## src/rtl/keypad_scan_ctrl_if.sv

```systemverilog
// Key report bus between the keypad scanner (master) and the key-code decoder (slave).
// Signal names match the decoder pins one-for-one.
interface keypad_scan_ctrl_if;
  logic D0;
  logic D1;
  logic Q0;
  logic Q1;
  logic KEY_VALID;
  logic KEY_ACK;
  logic KEY_HELD;

  modport master (
    output D0, D1, Q0, Q1, KEY_VALID, KEY_HELD,
    input  KEY_ACK
  );

  modport slave (
    input  D0, D1, Q0, Q1, KEY_VALID, KEY_HELD,
    output KEY_ACK
  );
endinterface

```

## src/rtl/keypad_scan_ctrl.sv

```systemverilog
// 4x4 keypad scanner/debouncer: press reported SCAN_DIV+DEBOUNCE_CYC cycles after its column strobe; KEY_VALID holds (scan stalls) until KEY_ACK.
// Define KEYPAD_AUTOREPEAT_EN to re-present a held key every REPEAT_CYC cycles after each ack.
module keypad_scan_ctrl #(
  parameter int SCAN_DIV     = 1000,
  parameter int DEBOUNCE_CYC = 20000,
  parameter int REPEAT_CYC   = 500000
) (
  input  logic               CLK,
  input  logic               RST_N,
  input  logic [3:0]         ROW,
  output logic [3:0]         COL,
  keypad_scan_ctrl_if.master key_if
);

  localparam int DIV_W = $clog2(SCAN_DIV);
  localparam int DEB_W = $clog2(DEBOUNCE_CYC);

  typedef enum logic [1:0] {
    ST_SCAN     = 2'd0,
    ST_DEBOUNCE = 2'd1,
    ST_WAIT_ACK = 2'd2,
    ST_HOLD     = 2'd3
  } state_t;

  state_t             state_q, state_d;
  logic [1:0]         c_q, c_d;
  logic [1:0]         r_q, r_d;
  logic [DIV_W-1:0]   div_q, div_d;
  logic [DEB_W-1:0]   cnt_q, cnt_d;
  logic [3:0]         key_q, key_d;
  logic [3:0]         sync1_q, sync1_d;
  logic [3:0]         sync2_q, sync2_d;
  logic               key_valid;
  logic               key_held;
  logic               row_open;

`ifdef KEYPAD_AUTOREPEAT_EN
  localparam int REP_W = $clog2(REPEAT_CYC);
  logic [REP_W-1:0]   rep_q, rep_d;
`else
  logic               unused_repeat_cfg;
  assign unused_repeat_cfg = (REPEAT_CYC > 0);
`endif

  function automatic logic [1:0] first_low(input logic [3:0] v);
    if (!v[0])      first_low = 2'd0;
    else if (!v[1]) first_low = 2'd1;
    else if (!v[2]) first_low = 2'd2;
    else            first_low = 2'd3;
  endfunction

  always_ff @(posedge CLK) begin
    if (!RST_N) begin
      state_q <= ST_SCAN;
      c_q     <= '0;
      r_q     <= '0;
      div_q   <= '0;
      cnt_q   <= '0;
      key_q   <= '0;
      sync1_q <= '1;
      sync2_q <= '1;
`ifdef KEYPAD_AUTOREPEAT_EN
      rep_q   <= '0;
`endif
    end else begin
      state_q <= state_d;
      c_q     <= c_d;
      r_q     <= r_d;
      div_q   <= div_d;
      cnt_q   <= cnt_d;
      key_q   <= key_d;
      sync1_q <= sync1_d;
      sync2_q <= sync2_d;
`ifdef KEYPAD_AUTOREPEAT_EN
      rep_q   <= rep_d;
`endif
    end
  end

  // sync2_q is the synchronized row bus; row_open tracks only the latched row.
  assign row_open = sync2_q[r_q];

  always_comb begin
    state_d = state_q;
    c_d     = c_q;
    r_d     = r_q;
    div_d   = div_q;
    cnt_d   = cnt_q;
    key_d   = key_q;
    sync1_d = ROW;
    sync2_d = sync1_q;
`ifdef KEYPAD_AUTOREPEAT_EN
    rep_d   = rep_q;
`endif
    unique case (state_q)
      ST_SCAN: begin
        if (div_q == DIV_W'(SCAN_DIV - 1)) begin
          div_d = '0;
          if (sync2_q != 4'hF) begin
            r_d     = first_low(sync2_q);
            cnt_d   = '0;
            state_d = ST_DEBOUNCE;
          end else begin
            c_d = c_q + 2'd1;
          end
        end else begin
          div_d = div_q + 1'b1;
        end
      end
      ST_DEBOUNCE: begin
        if (!row_open) begin
          if (cnt_q == DEB_W'(DEBOUNCE_CYC - 1)) begin
            cnt_d   = '0;
            key_d   = {r_q, c_q};
            state_d = ST_WAIT_ACK;
          end else begin
            cnt_d = cnt_q + 1'b1;
          end
        end else begin
          cnt_d   = '0;
          c_d     = c_q + 2'd1;
          state_d = ST_SCAN;
        end
      end
      ST_WAIT_ACK: begin
        if (key_if.KEY_ACK) begin
          cnt_d   = '0;
          state_d = ST_HOLD;
`ifdef KEYPAD_AUTOREPEAT_EN
          rep_d   = '0;
`endif
        end
      end
      ST_HOLD: begin
        if (row_open) begin
`ifdef KEYPAD_AUTOREPEAT_EN
          rep_d = '0;
`endif
          if (cnt_q == DEB_W'(DEBOUNCE_CYC - 1)) begin
            cnt_d   = '0;
            c_d     = c_q + 2'd1;
            state_d = ST_SCAN;
          end else begin
            cnt_d = cnt_q + 1'b1;
          end
        end else begin
          cnt_d = '0;
`ifdef KEYPAD_AUTOREPEAT_EN
          if (rep_q == REP_W'(REPEAT_CYC - 1)) begin
            rep_d   = '0;
            state_d = ST_WAIT_ACK;
          end else begin
            rep_d = rep_q + 1'b1;
          end
`endif
        end
      end
      default: state_d = ST_SCAN;
    endcase
  end

  always_comb begin
    COL       = ~(4'b0001 << c_q);
    key_valid = (state_q == ST_WAIT_ACK);
    key_held  = (state_q == ST_WAIT_ACK) || (state_q == ST_HOLD);
  end

  assign key_if.D0        = key_q[3];
  assign key_if.D1        = key_q[2];
  assign key_if.Q0        = key_q[1];
  assign key_if.Q1        = key_q[0];
  assign key_if.KEY_VALID = key_valid;
  assign key_if.KEY_HELD  = key_held;

endmodule
```

## src/flat_wrapper.sv

```systemverilog
// flat-port wrapper written by rule: the top's interface ports become plain ports
module keypad_scan_ctrl_flat 
#(
  parameter int SCAN_DIV     = 1000,
  parameter int DEBOUNCE_CYC = 20000,
  parameter int REPEAT_CYC   = 500000
)
  (CLK, RST_N, ROW, COL, key_if_D0, key_if_D1, key_if_Q0, key_if_Q1, key_if_KEY_VALID, key_if_KEY_HELD, key_if_KEY_ACK);
  keypad_scan_ctrl_if key_if_i ();
  input  logic CLK;
  input  logic RST_N;
  input  logic [3:0] ROW;
  output logic [3:0] COL;
  output wire logic [$bits(key_if_i.D0)-1:0] key_if_D0;
  output wire logic [$bits(key_if_i.D1)-1:0] key_if_D1;
  output wire logic [$bits(key_if_i.Q0)-1:0] key_if_Q0;
  output wire logic [$bits(key_if_i.Q1)-1:0] key_if_Q1;
  output wire logic [$bits(key_if_i.KEY_VALID)-1:0] key_if_KEY_VALID;
  output wire logic [$bits(key_if_i.KEY_HELD)-1:0] key_if_KEY_HELD;
  input wire logic [$bits(key_if_i.KEY_ACK)-1:0] key_if_KEY_ACK;
  assign key_if_D0 = key_if_i.D0;
  assign key_if_D1 = key_if_i.D1;
  assign key_if_Q0 = key_if_i.Q0;
  assign key_if_Q1 = key_if_i.Q1;
  assign key_if_KEY_VALID = key_if_i.KEY_VALID;
  assign key_if_KEY_HELD = key_if_i.KEY_HELD;
  assign key_if_i.KEY_ACK = key_if_KEY_ACK;
  keypad_scan_ctrl #(.SCAN_DIV(SCAN_DIV), .DEBOUNCE_CYC(DEBOUNCE_CYC), .REPEAT_CYC(REPEAT_CYC)) u_core (.CLK(CLK), .RST_N(RST_N), .ROW(ROW), .COL(COL), .key_if(key_if_i));
endmodule
```

## config.mk

```make
export PLATFORM = ihp-sg13g2
export DESIGN_NAME = keypad_scan_ctrl_flat
export DESIGN_NICKNAME = d
export VERILOG_FILES = /design/src/rtl/keypad_scan_ctrl_if.sv /design/src/rtl/keypad_scan_ctrl.sv /design/src/flat_wrapper.sv
export SDC_FILE = /design/constraint.sdc
export NUM_CORES = 1
export LEC_CHECK = 0
export BUFFER_PORTS_ARGS = -buffer_cell sg13g2_buf_1
export CAP_MARGIN = 20
export CORE_MARGIN = 30
export CORE_UTILIZATION = 55
export CTS_BUF_LIST = sg13g2_buf_8
export DETAILED_ROUTE_END_ITERATION = 10
export GPL_TIMING_DRIVEN = 1
export PLACE_DENSITY_LB_ADDON = 0.1
export SLEW_MARGIN = 15
export SYNTH_ARGS = -nofsm -noshare
export SYNTH_HDL_FRONTEND = slang
export SYNTH_SLANG_ARGS = --single-unit
```

## constraint.sdc

```tcl
create_clock -name CLK -period 1.2 [get_ports CLK]
set_input_delay 0.24 -clock CLK [delete_from_list [all_inputs] [get_ports CLK]]
set_output_delay 0.24 -clock CLK [all_outputs]
set_load 0.1 [all_outputs]
```

==> results of run 1 <==
[flip-flops by register name, summed over array words and instances (netlist names)]
signal / count
u_core.cnt_q: 15
u_core.div_q: 10
u_core.key_q: 4
u_core.sync1_q: 4
u_core.sync2_q: 4
u_core.c_q: 2
u_core.r_q: 2
u_core.state_q: 2
[routing by layer]
| metal | up-vias | track usage |
|---|---|---|
| Metal1 | 1201 | - |
| Metal5 | - | 0 |
| Metal4 | 0 | 0 |
| Metal2 | 972 | 0.130 |
| Metal3 | 47 | 0.0798 |
[power by group]
group / switching (uW) / internal [uW]
Clock: 382 / 563
Sequential: 11.7 / 1950
Combinational: 61.0 / 42.3
Total: 455 / 2560
[how the worst max path moves through the flow]
stage	start	end	slack [ps]
after floorplan	u_core.state_q[1]	u_core.cnt_q[11]	-430
after global placement	u_core.cnt_q[2]	u_core.c_q[1]	-30
after detailed placement	u_core.div_q[8]	u_core.cnt_q[7]	-90
after CTS	u_core.div_q[2]	u_core.cnt_q[8]	-40
after global routing	u_core.div_q[8]	u_core.cnt_q[8]	-120
final	u_core.cnt_q[0]	u_core.cnt_q[11]	-50
[cells in the final DEF, fill, tap and decap left out, types with 2 or more instances in the layout]
| cell type | Yosys | final |
|---|---|---|
| nand3_1 | 23 | 23 |
| xor2_1 | 4 | 4 |
| nor3_1 | 4 | 2 |
| a21oi_1 | 10 | 9 |
| dfrbpq_1 | 43 | 38 |
| xnor2_1 | 4 | 4 |
| nor2_1 | 18 | 17 |
| inv_1 | 11 | 16 |
| mux2_1 | 13 | 13 |
| nand2_1 | 11 | 11 |
| and2_1 | 10 | 10 |
| buf_1 | 5 | 63 |
| a21oi_2 | 1 | 2 |
| buf_2 | 3 | 26 |
| tiehi | 1 | 43 |
| nand3b_1 | 4 | 4 |
| nor3_2 | 0 | 2 |
| buf_4 | 2 | 2 |
| o21ai_1 | 18 | 18 |
| or3_1 | 7 | 7 |
| nand4_1 | 7 | 7 |
| buf_8 | 1 | 16 |
| nor4_2 | 3 | 5 |
| a21o_1 | 5 | 4 |
| a22oi_1 | 2 | 2 |
| nand2b_1 | 19 | 19 |
| nor2_2 | 1 | 2 |
| a221oi_1 | 15 | 15 |
| dfrbpq_2 | 0 | 5 |
[final cells by class]
| type | instances | area (um^2) | share of cell area |
|---|---|---|---|
| sequential | 43 | 2120 | 0.369 |
| clock inverter | 5 | 27.2 | 0.00474 |
| clock buffer | 9 | 212 | 0.0370 |
| timing repair buffer | 98 | 887 | 0.155 |
| multi-input combinational | 189 | 2120 | 0.370 |
| tie | 43 | 312 | 0.0544 |
| inverter | 11 | 59.9 | 0.0104 |
[cell usage after synthesis (all sizes together) (2+ instances only)]
cell and instances:
xor2 4, inv 11, nor2b 2, and2 10, o21ai 18, dfrbpq 43, nor2 19, nand2b 19
or3 8, a22oi 2, a21oi 11, nand3b 4, nand3 23, buf 11, nor3 4, or2 2
mux2 13, nand4 7, xnor2 4, nand2 11, a21o 5, nor4 6, a221oi 15
[critical path, cell delays in order (launching register included)]
cell and delay [ps]:
dfrbpq_2 180, nand3_1 100, buf_1 110, nor4_1 150, buf_2 140, nand4_1 150
buf_1 100, o21ai_1 90, a221oi_1 80
[through the flow]
stage | TNS, ps | power (uW) | util
4_1_cts | -374 | 3030 | 0.735
3_5_place_dp | -728 | 2080 | 0.694
2_1_floorplan | -5990 | 2050 | -
6_report | -374 | 3010 | 0.747
5_1_grt | -1500 | 3090 | 0.747
3_3_place_gp | -62.8 | 2080 | 0.694
[what timing repair did]
item / in CTS / in global routing
resized for setup: 6 / 12
setup endpoints to repair: 21 / 27
pin swaps: 16 / 17
gates cloned: 0 / 0
setup buffers: 7 / 5
[logic make-up (layout without fill, tap and decap cells)]
family | count (synthesis) | after routing | synth area share
compound gates | 51 | 51 | 0.131
flops | 43 | 43 | 0.483
buf+inv | 22 | 123 | 0.0404
xor+xnor | 8 | 8 | 0.0266
simple gates | 116 | 116 | 0.254
mux | 14 | 14 | 0.0628
other cells | 1 | 43 | 0.00166
==> impl_summary.log, run 1 <==
INFO  metric outcome = complete, but fails checks
INFO  metric violations = negative setup slack
INFO  metric holdBufCountCts = 0
INFO  metric tritoncts = done
INFO  metric synth_area_leaders = dfrbpq_1 (48%), mux2_1 (5.4%), a221oi_1 (5.0%)
INFO  metric max_cap_viol_count = 0
INFO  metric critPathRequiredTime = 1240 ps
INFO  metric initial_utilization = 0.568
INFO  metric fp.dieW = 149 um
INFO  metric core.rowCount = 23
INFO  metric regToRegStartpoint = u_core.cnt_q[0]
INFO  metric worstPathArrival = 1290 ps
INFO  metric worstSkewPairLatency = 170 ps
INFO  metric slew_headroom = 0.906
INFO  metric ys_seq_elements = 43
INFO  metric final.fill_count = 339
INFO  metric n_diodes = 0
INFO  metric fraction_of_final_layout_cells_with_drive_strength_greater_than_1 = 0.161
INFO  metric placement.cell_area = about 0.0053 mm^2
INFO  metric cells_after_dpl = roughly 370
INFO  metric postSynthAreaPerCell = about 17 um^2
INFO  metric post-route-min-period = about 1200 ps
INFO  metric maxClockFrequency = roughly 800 MHz
INFO  metric drv_fanout = 0
INFO  metric critical_path.startpoint_type = flip-flop
INFO  metric last_weighted_congestion_value_of_the_routability_driven_placer = roughly 0.48
INFO  metric die_area = roughly 0.022 mm^2
INFO  metric synth.largest_area_cell = dfrbpq_1
INFO  metric detailed_place_hpwl = around 6.3 mm
INFO  metric grt_pass1_vias = 2209
INFO  metric drtPass1Iterations = 4
INFO  metric route.detailed.drc = 0
INFO  metric metal2Wirelength = around 4.5 mm
INFO  metric global_route.usage.total = 0.0511
INFO  metric vdd.ir_drop.worst = approximately 5300 uV
INFO  metric routedWlPerCell = 20.6 um
INFO  metric path_type_of_the_worst_setup_path = reg2reg
INFO  metric grt_remaining_overflow = 0
INFO  metric worst_hold_launch = ROW[0]
INFO  metric fin_cells = between 300 and 400
INFO  metric initial_antenna_violation_count = 0
INFO  metric routed-wl-metal3 = around 3.6 mm
INFO  metric route.vias.total = ~2200
INFO  metric finalNetCount = roughly 400
INFO  metric postRouteAntennaNets = 0
INFO  metric cts-buffers-inserted = 9
INFO  metric p_per_area = 525 mW/mm^2
INFO  metric tightest_slew = 235 ps
INFO  metric yosys_most_used_dff = dfrbpq_1
INFO  metric final_hold_viol_count = 0
INFO  metric highest-signal-layer = Metal4
INFO  metric clock-skew-final = 2.91 ps
INFO  metric synth_cell_area = 0.00436 mm^2
INFO  metric placement.io_buffers = 16
INFO  metric static-leakage-power = approximately 0.16 uW
INFO  metric worst_hold_slack = between 200 and 250 ps
INFO  metric worst-r2r-cell-count = 8
INFO  metric area_growth = 31.6%
INFO  metric synth_seq_area_share = 0.483
INFO  metric clock_sink_count = 43
INFO  metric synth.top_cell.area_share = 0.483
INFO  metric path_max_fanout = 4
INFO  metric ys_types = 33
INFO  metric critical_path.reg2reg.endpoint = u_core.cnt_q[11]
INFO  metric io-pin-count = 17
INFO  metric floorplan.die.height = ~150 um
INFO  metric final_min_period_over_clock_period = 1.04
INFO  metric synth_warnings = 1
INFO  metric fp.coreArea = around 0.0077 mm^2
INFO  metric cts.reportedPaths.clkPinSlew = 30 ps
INFO  metric grt_start_max_net_pins = 9
INFO  metric rrSetupSlack = -50 ps
INFO  metric setup_slack = -45.1 ps
INFO  metric post_synth_inst_count = between 200 and 300
INFO  metric detail_route.vias_per_cell = around 5.6
INFO  metric whs_endpoint = u_core.sync1_q[0]
INFO  metric detail_route.iter0.violations = 164
INFO  metric first_pass_grt_wire_length = 12.9 mm
INFO  metric maxSlewViolCount = 0
INFO  metric cts.htree.levels = 3
INFO  metric route.final.wire_length = between 8 and 9 mm
INFO  metric fin_area = around 0.0057 mm^2
INFO  metric cts_root_buf = buf_8
INFO  metric rsz0062_at_grt = yes
INFO  metric hold_path.class = in2reg
INFO  metric routed-wl-metal4 = ~160 um
INFO  metric final-setup-viol-count = 13
INFO  metric nWellTaps = 0
INFO  metric holdPathStages = 2
INFO  metric endpoint_kind = flip-flop
INFO  metric preCtsSetupSlack = -85.8 ps
INFO  metric cts.path.max_buffers = 2
Power figures use the tool's default switching activity.
==> inputs of run 2 (changes only) <==
--- a/config.mk
+++ b/config.mk
@@ -5,6 +5,7 @@
 export SDC_FILE = /design/constraint.sdc
 export NUM_CORES = 1
 export LEC_CHECK = 0
+export ABC_AREA = 1
 export BUFFER_PORTS_ARGS = -buffer_cell sg13g2_buf_1
 export CAP_MARGIN = 20
 export CORE_MARGIN = 30
==> impl_summary.log, run 2 <==
INFO  metric ys_types = 27 (was 33)
INFO  metric largest-register = u_core.cnt_q (unchanged)
INFO  metric drv_fanout = 0 (unchanged)
INFO  metric synth_seq_area_share = 0.521 (was 0.483)
INFO  metric max_cap_viol_count = 0 (unchanged)
INFO  metric holdBufCountCts = 0 (unchanged)
INFO  metric grt_start_max_net_pins = 9 (unchanged)
INFO  metric cts_root_buf = buf_8 (unchanged)
INFO  metric clock-skew-final = 2.39 ps (was 2.91 ps)
INFO  metric placement.io_buffers = 16 (unchanged)
INFO  metric die_area = 0.0212 mm^2 (was 0.0222 mm^2)
INFO  metric critical_path.startpoint_type = flip-flop (unchanged)
INFO  metric ys_seq_elements = 43 (unchanged)
INFO  metric n_diodes = 0 (unchanged)
INFO  metric p_per_area = 559 mW/mm^2 (was 525 mW/mm^2)
INFO  metric tritoncts = done (unchanged)
INFO  metric pwr-share-clk = 0.314 (about the same)
INFO  metric mostFrequentLayoutCell = buf_1 (unchanged)
INFO  metric static-leakage-power = 0.141 uW (was 0.155 uW)
INFO  metric final_min_period_over_clock_period = 0.982 (was 1.04)
INFO  metric largestRegisters = u_core.cnt_q x15, u_core.div_q x10 (unchanged)
INFO  metric yosys_most_used_dff = dfrbpq_1 (unchanged)
INFO  metric setup_slack = 22.0 ps (was -45.1 ps)
INFO  metric synth_area_leaders = dfrbpq_1 (52%), nand2_1 (7.7%), nor2_1 (7.2%) (was dfrbpq_1 (48%), mux2_1 (5.4%), a221oi_1 (5.0%))
INFO  metric nWellTaps = 0 (unchanged)
INFO  metric synth_comb_area_leader = simple AND/OR/NAND/NOR gates (unchanged)
INFO  metric synth_compound_gate_area_share = 0.0718 (was 0.131)
INFO  metric muxShareOfSynthArea = 0 (was 0.0628)
INFO  metric worstPathArrival = 1230 ps (was 1290 ps)
INFO  metric hold_path.class = in2reg (unchanged)
INFO  metric first_pass_grt_wire_length = 10.8 mm (was 12.9 mm)
INFO  metric core.rowCount = 22 (was 23)
INFO  metric cts.reportedPaths.clkPinSlew = 30 ps (about the same)
INFO  metric final.fill_count = 336 (was 339)
INFO  metric finalNetCount = 392 (was 402)
INFO  metric fraction_of_final_layout_cells_with_drive_strength_greater_than_1 = 0.242 (was 0.161)
INFO  metric p_comb_frac = 0.027 (was 0.034)
INFO  metric detail_route.iter0.violations = 83 (was 164)
INFO  metric grt_pass1_vias = 1922 (was 2209)
INFO  metric worstSkewPairLatency = 170 ps (about the same)
INFO  metric rsz0062_at_grt = yes (unchanged)
INFO  metric final_hold_viol_count = 0 (unchanged)
INFO  metric fp.coreArea = 0.00711 mm^2 (was 0.00768 mm^2)
INFO  metric post_synth_top_cells = dfrbpq_1 (43), nand2_1 (43), nor2_1 (40), inv_1 (33), a21oi_1 (15) (was dfrbpq_1 (43), nand3_1 (23), nand2b_1 (19), nor2_1 (18), o21ai_1 (18))
INFO  metric path_max_fanout = 4 (unchanged)
INFO  metric detailed_place_hpwl = 4.95 mm (was 6.30 mm)
INFO  metric synth_cell_area = 0.00404 mm^2 (was 0.00436 mm^2)
INFO  metric grt_remaining_overflow = 0 (unchanged)
INFO  metric sequential_share_of_power = 0.659 (was 0.652)
INFO  metric final-setup-viol-count = 0 (was 13)
INFO  metric route.detailed.drc = 0 (unchanged)
INFO  metric maxSlewViolCount = 0 (unchanged)
INFO  metric route.final.wire_length = 6.98 mm (was 8.21 mm)
INFO  metric synth_simple_gate_area_frac = 0.342 (was 0.254)
INFO  metric routedWlPerCell = 18.0 um (was 20.6 um)
INFO  metric detail_route.vias_per_cell = 5.13 (was 5.58)
INFO  metric vdd.ir_drop.worst = 3140 uV (was 5280 uV)
INFO  metric switching_share = 0.143 (was 0.151)
INFO  metric fp.dieW = 146 um (was 149 um)
INFO  metric drtPass1Iterations = 4 (unchanged)
INFO  metric post_synth_inst_count = 272 (was 255)
INFO  metric post-route-min-period = 1180 ps (was 1250 ps)
INFO  metric slew_headroom = 0.910 (was 0.906)
INFO  metric p_int = 2530 uW (was 2560 uW)
INFO  metric critPathRequiredTime = 1250 ps (was 1240 ps)
INFO  metric utilization = 0.743 (was 0.747)
INFO  metric final_total_negative_setup_slack = 0 ps (was -374 ps)
INFO  metric synth_xor_xnor_area_share = 0.00359 (was 0.0266)
INFO  metric floorplan.die.height = 146 um (was 149 um)
INFO  metric initial_utilization = 0.569 (was 0.568)
INFO  metric synth.top_cell.area_share = 0.521 (was 0.483)
INFO  metric preCtsSetupSlack = -15.2 ps (was -85.8 ps)
INFO  metric synth.largest_area_cell = dfrbpq_1 (unchanged)
INFO  metric route.vias.total = 1991 (was 2220)
INFO  metric mostFrequentLayoutCells = buf_1 (47), tiehi (43), inv_1 (37), dfrbpq_1 (36), nand2_1 (31) (was buf_1 (63), tiehi (43), dfrbpq_1 (38), buf_2 (26), nand3_1 (23))
INFO  metric clock_sink_count = 43 (unchanged)
INFO  metric netSwitchingPower = 421 uW (was 455 uW)
INFO  metric tightest_slew = 226 ps (was 235 ps)
INFO  metric path_type_of_the_worst_setup_path = reg2reg (unchanged)
INFO  metric cts-buffers-inserted = 9 (unchanged)
INFO  metric io-pin-count = 17 (unchanged)
INFO  metric cts.path.max_buffers = 2 (unchanged)
INFO  metric cts.htree.levels = 3 (unchanged)
INFO  metric last_weighted_congestion_value_of_the_routability_driven_placer = 0.483 (was 0.481)
INFO  metric area_growth = 30.5% (was 31.6%)
INFO  metric postSynthAreaPerCell = 14.9 um^2 (was 17.1 um^2)
INFO  metric maxClockFrequency = 849 MHz (was 803 MHz)
INFO  metric global_route.usage.total = 0.0433 (was 0.0511)
INFO  metric largest_register_ff_count = 15 (unchanged)
INFO  metric postRouteAntennaNets = 0 (unchanged)
INFO  metric outcome = complete, no violations (was complete, but fails checks)
INFO  metric initial_antenna_violation_count = 0 (unchanged)
INFO  metric endpoint_kind = flip-flop (unchanged)
INFO  metric synth_warnings = 1 (unchanged)
==> run 2: area by class of cell <==
class,instances,area [um^2],area share
Multi-Input combinational cell,189,1870,0.355
Clock buffer,9,212,0.0402
Inverter,34,189,0.0358
Sequential cell,43,2120,0.402
Tie cell,43,312,0.0591
Clock inverter,5,27.2,0.00516
Timing Repair Buffer,65,544,0.103
==> run 2: timing repair <==
item                                    4_1_cts  5_1_grt
resized for setup                             0       37
endpoints found under the setup margin        4       26
endpoints found under the hold margin         0        0
pin swaps                                     1       20
setup buffers                                 1       25
==> run 2: metal layers <==
metal	up-vias	track usage	wire (um)
Metal2	855	0.107	3830
Metal3	41	0.0698	2960
Metal4	0	0	188
Metal1	1095	-	-
Metal5	-	0	0
==> run 2: cell families after synthesis <==
| logic type | count (synthesis) |
|---|---|
| other | 1 |
| AND/OR/NAND/NOR | 157 |
| buffers and inverters | 39 |
| XOR/XNOR | 1 |
| flip-flops | 43 |
| AO/OA/AOI/OAI | 31 |
==> run 2: worst paths after layout <==
| kind | from | slack [ps] | cells past startpoint | end |
|---|---|---|---|---|
| max | u_core.cnt_q[0] | 20 | 9 | u_core.cnt_q[12] |
| min reg2reg | u_core.sync1_q[2] | 270 | 1 | u_core.sync2_q[2] |
| max reg2reg | u_core.cnt_q[0] | 20 | 9 | u_core.cnt_q[12] |
| min | ROW[0] | 220 | 2 | u_core.sync1_q[0] |
==> run 2: power groups by stage <==
stage	combinational (uW)	clock (uW)	sequential (uW)
floorplan	54.7	0	1960
global placement	69.9	0	1960
detailed placement	71.4	0	1960
CTS	71.9	953	1940
global route	91.5	1000	1940
finish	79.7	927	1940
==> run 2: per-stage QoR <==
stage	power, uW	hold slack (ps)	cells	instance area (um^2)
floorplan	2010	253	314	4430
global placement	2030	254	348	4690
detailed placement	2030	260	348	4690
CTS	2970	210	363	4940
global route	3040	222	388	5280
finish	2950	223	388	5280
==> run 2: critical path, stage by stage (launching register included) <==
cell	delay [ps]
dfrbpq_2	190
nand2_2	80
nor3_2	150
nand3_1	110
buf_4	110
nor3_2	140
buf_1	100
nand3_1	90
nand2_1	60
a21oi_2	50
==> inputs of run 3 (changes only) <==
--- a/config.mk
+++ b/config.mk
@@ -8,6 +8,7 @@
 export ABC_AREA = 1
 export BUFFER_PORTS_ARGS = -buffer_cell sg13g2_buf_1
 export CAP_MARGIN = 20
+export CORE_ASPECT_RATIO = 1.4
 export CORE_MARGIN = 30
 export CORE_UTILIZATION = 55
 export CTS_BUF_LIST = sg13g2_buf_8
==> impl_summary.log, run 3 (synthesis gave the netlist of run 2 again) <==
INFO  metric grt_remaining_overflow = 0 (unchanged)
INFO  metric floorplan.die.height = 161 um (was 146 um)
INFO  metric static-leakage-power = 0.139 uW (was 0.141 uW)
INFO  metric routed-wl-metal3 = 2.42 mm (was 2.96 mm)
INFO  metric p_int = 2530 uW (about the same)
INFO  metric cts_root_buf = buf_8 (unchanged)
INFO  metric largest-register = u_core.cnt_q (unchanged)
INFO  metric nWellTaps = 0 (unchanged)
INFO  metric clock_sink_count = 43 (unchanged)
INFO  metric pwr-share-clk = 0.316 (was 0.314)
INFO  metric clock-skew-final = 4.34 ps (was 2.39 ps)
INFO  metric largestRegisters = u_core.cnt_q x15, u_core.div_q x10 (unchanged)
INFO  metric drtPass1Iterations = 4 (unchanged)
INFO  metric fp.dieW = 132 um (was 146 um)
INFO  metric route.final.wire_length = 7.05 mm (was 6.98 mm)
INFO  metric maxSlewViolCount = 0 (unchanged)
INFO  metric first_pass_grt_wire_length = 10.6 mm (was 10.8 mm)
INFO  metric postRouteAntennaNets = 0 (unchanged)
INFO  metric metal2Wirelength = 4.41 mm (was 3.83 mm)
INFO  metric worstPathArrival = 1220 ps (was 1230 ps)
INFO  metric placement.io_buffers = 16 (unchanged)
INFO  metric worst_hold_slack = 220 ps (was 223 ps)
INFO  metric route.detailed.drc = 0 (unchanged)
INFO  metric p_comb_frac = 0.026 (was 0.027)
INFO  metric outcome = complete, no violations (unchanged)
INFO  metric finalNetCount = 390 (was 392)
INFO  metric initial_antenna_violation_count = 0 (unchanged)
INFO  metric worstSkewPairLatency = 170 ps (about the same)
INFO  metric slew_headroom = 0.913 (was 0.910)
INFO  metric detailed_place_hpwl = 5.14 mm (was 4.95 mm)
INFO  metric drv_fanout = 0 (unchanged)
INFO  metric hold_path.class = in2reg (unchanged)
INFO  metric final-setup-viol-count = 0 (unchanged)
INFO  metric cts.path.max_buffers = 2 (unchanged)
INFO  metric critPathRequiredTime = 1250 ps (about the same)
INFO  metric mostFrequentLayoutCells = buf_1 (48), tiehi (43), dfrbpq_1 (39), inv_1 (37), nand2_1 (33) (was buf_1 (47), tiehi (43), inv_1 (37), dfrbpq_1 (36), nand2_1 (31))
INFO  metric area_growth = 28.5% (was 30.5%)
INFO  metric route.vias.total = 1987 (was 1991)
INFO  metric path_type_of_the_worst_setup_path = reg2reg (unchanged)
INFO  metric sequential_share_of_power = 0.658 (was 0.659)
INFO  metric last_weighted_congestion_value_of_the_routability_driven_placer = 0.488 (was 0.483)
INFO  metric switching_share = 0.144 (was 0.143)
INFO  metric die_area = 0.0214 mm^2 (was 0.0212 mm^2)
INFO  metric tritoncts = done (unchanged)
INFO  metric critical_path.startpoint_type = flip-flop (unchanged)
INFO  metric rsz0062_at_grt = yes (unchanged)
INFO  metric utilization = 0.735 (was 0.743)
INFO  metric tightest_slew = 218 ps (was 226 ps)
INFO  metric cts.reportedPaths.clkPinSlew = 30 ps (about the same)
INFO  metric routedWlPerCell = 18.3 um (was 18.0 um)
INFO  metric core.rowCount = 26 (was 22)
INFO  metric endpoint_kind = flip-flop (unchanged)
INFO  metric cts.htree.levels = 3 (unchanged)
INFO  metric worst_path_dominant_cell_family = buffers and inverters (was simple AND/OR/NAND/NOR gates)
INFO  metric global_route.usage.total = 0.0442 (was 0.0433)
INFO  metric final_min_period_over_clock_period = 0.980 (was 0.982)
INFO  metric maxClockFrequency = 850 MHz (was 849 MHz)
INFO  metric max_cap_viol_count = 0 (unchanged)
INFO  metric critical_path.cell_chain = nand2_2, buf_1, buf_1, buf_1, buf_1, buf_1, buf_1, buf_1, buf_1, nor3_2, nor2_1, nor3_2 (was nand2_2, nor3_2, nand3_1, buf_4, nor3_2, buf_1, nand3_1, nand2_1, a21oi_2)
INFO  metric cts-buffers-inserted = 9 (unchanged)
INFO  metric critical-path-slowest-cell = dfrbpq_2 (unchanged)
INFO  metric critical-path-top-cell-by-count = buf_1
INFO  metric p_per_area = 568 mW/mm^2 (was 559 mW/mm^2)
INFO  metric post-route-min-period = 1180 ps (about the same)
INFO  metric routed-wl-metal4 = 218 um (was 188 um)
INFO  metric mostFrequentLayoutCell = buf_1 (unchanged)
INFO  metric io-pin-count = 17 (unchanged)
INFO  metric fin_cells = 386 (was 388)
INFO  metric detail_route.vias_per_cell = 5.15 (was 5.13)
INFO  metric final_hold_viol_count = 0 (unchanged)
INFO  metric initial_utilization = 0.572 (was 0.569)
INFO  metric netSwitchingPower = 425 uW (was 421 uW)
INFO  metric fp.coreArea = 0.00708 mm^2 (was 0.00711 mm^2)
INFO  metric cp_num_buf_inv = 8 (was 2)
INFO  metric grt_start_max_net_pins = 9 (unchanged)
INFO  metric highest_cell_delay_on_the_worst_timing_path = 190 ps (about the same)
INFO  metric largest_register_ff_count = 15 (unchanged)
INFO  metric cells_after_dpl = 350 (was 348)
INFO  metric grt_pass1_vias = 1789 (was 1922)
INFO  metric vdd.ir_drop.worst = 12000 uV (was 3140 uV)
INFO  metric n_diodes = 0 (unchanged)
INFO  metric path_max_fanout = 3 (was 4)
INFO  metric fraction_of_final_layout_cells_with_drive_strength_greater_than_1 = 0.202 (was 0.242)
INFO  metric detail_route.iter0.violations = 127 (was 83)
-- run 3: changes by cell type in the layout (fill, tap and decap cells not counted), sizes merged --
cell and change:
buf -2
-- run 3: area by class of cell --
class | count | area, um^2
sequential | 43 | 2110
fill | 355 | 1880
multi-input combinational | 189 | 1830
timing repair buffer | 63 | 519
tie | 43 | 312
clock buffer | 9 | 212
inverter | 34 | 189
clock inverter | 5 | 27.2
-- run 3: timing repair --
| action | CTS | global route |
|---|---|---|
| setup buffers | 0 | 22 |
| gates resized for setup | 0 | 19 |
| endpoints found under the setup margin | 0 | 21 |
| hold buffers | 0 | 0 |
-- run 3: path summary, 6_finish.rpt --
check                     from           endpoint  slack (ps)  depth (start not counted)
max            u_core.cnt_q[0]    u_core.cnt_q[3]          20                         12
min                     ROW[0]  u_core.sync1_q[0]         220                          2
max reg2reg    u_core.cnt_q[0]    u_core.cnt_q[3]          20                         12
min reg2reg  u_core.sync1_q[3]  u_core.sync2_q[3]         260                          1
-- run 3: stage by stage --
stage	total power [uW]	setup WS [ps]	setup TNS (ps)	cell area [um^2]
after global placement	2030	45.6	0	4710
after floorplan	2010	-224	-3370	4430
after global routing	3040	-47.1	-457	5200
after detailed placement	2030	13.5	0	4710
after CTS	2970	2.35	0	4950
final	2950	23.8	0	5200
-- run 3: power by group through the flow --
| stage | Combinational [uW] | Sequential, uW | Clock [uW] |
|---|---|---|---|
| CTS | 73.8 | 1940 | 954 |
| finish | 77.9 | 1940 | 933 |
| global placement | 72.8 | 1960 | 0 |
| floorplan | 54.7 | 1960 | 0 |
| global route | 88.8 | 1940 | 1010 |
| detailed placement | 73.4 | 1960 | 0 |
-- run 3: layer usage --
metal | GRT usage | share of wire
Metal5 | 0 | 0
Metal4 | 0 | 0.031
Metal2 | 0.129 | 0.63
Metal3 | 0.0565 | 0.34
-- run 3: worst reg2reg max path: cells and delay by family (launching register included) --
family / cells / stage delay [ps]
DFF: 1 / 190
and+or+nand+nor: 4 / 320
buffers and inverters: 8 / 520
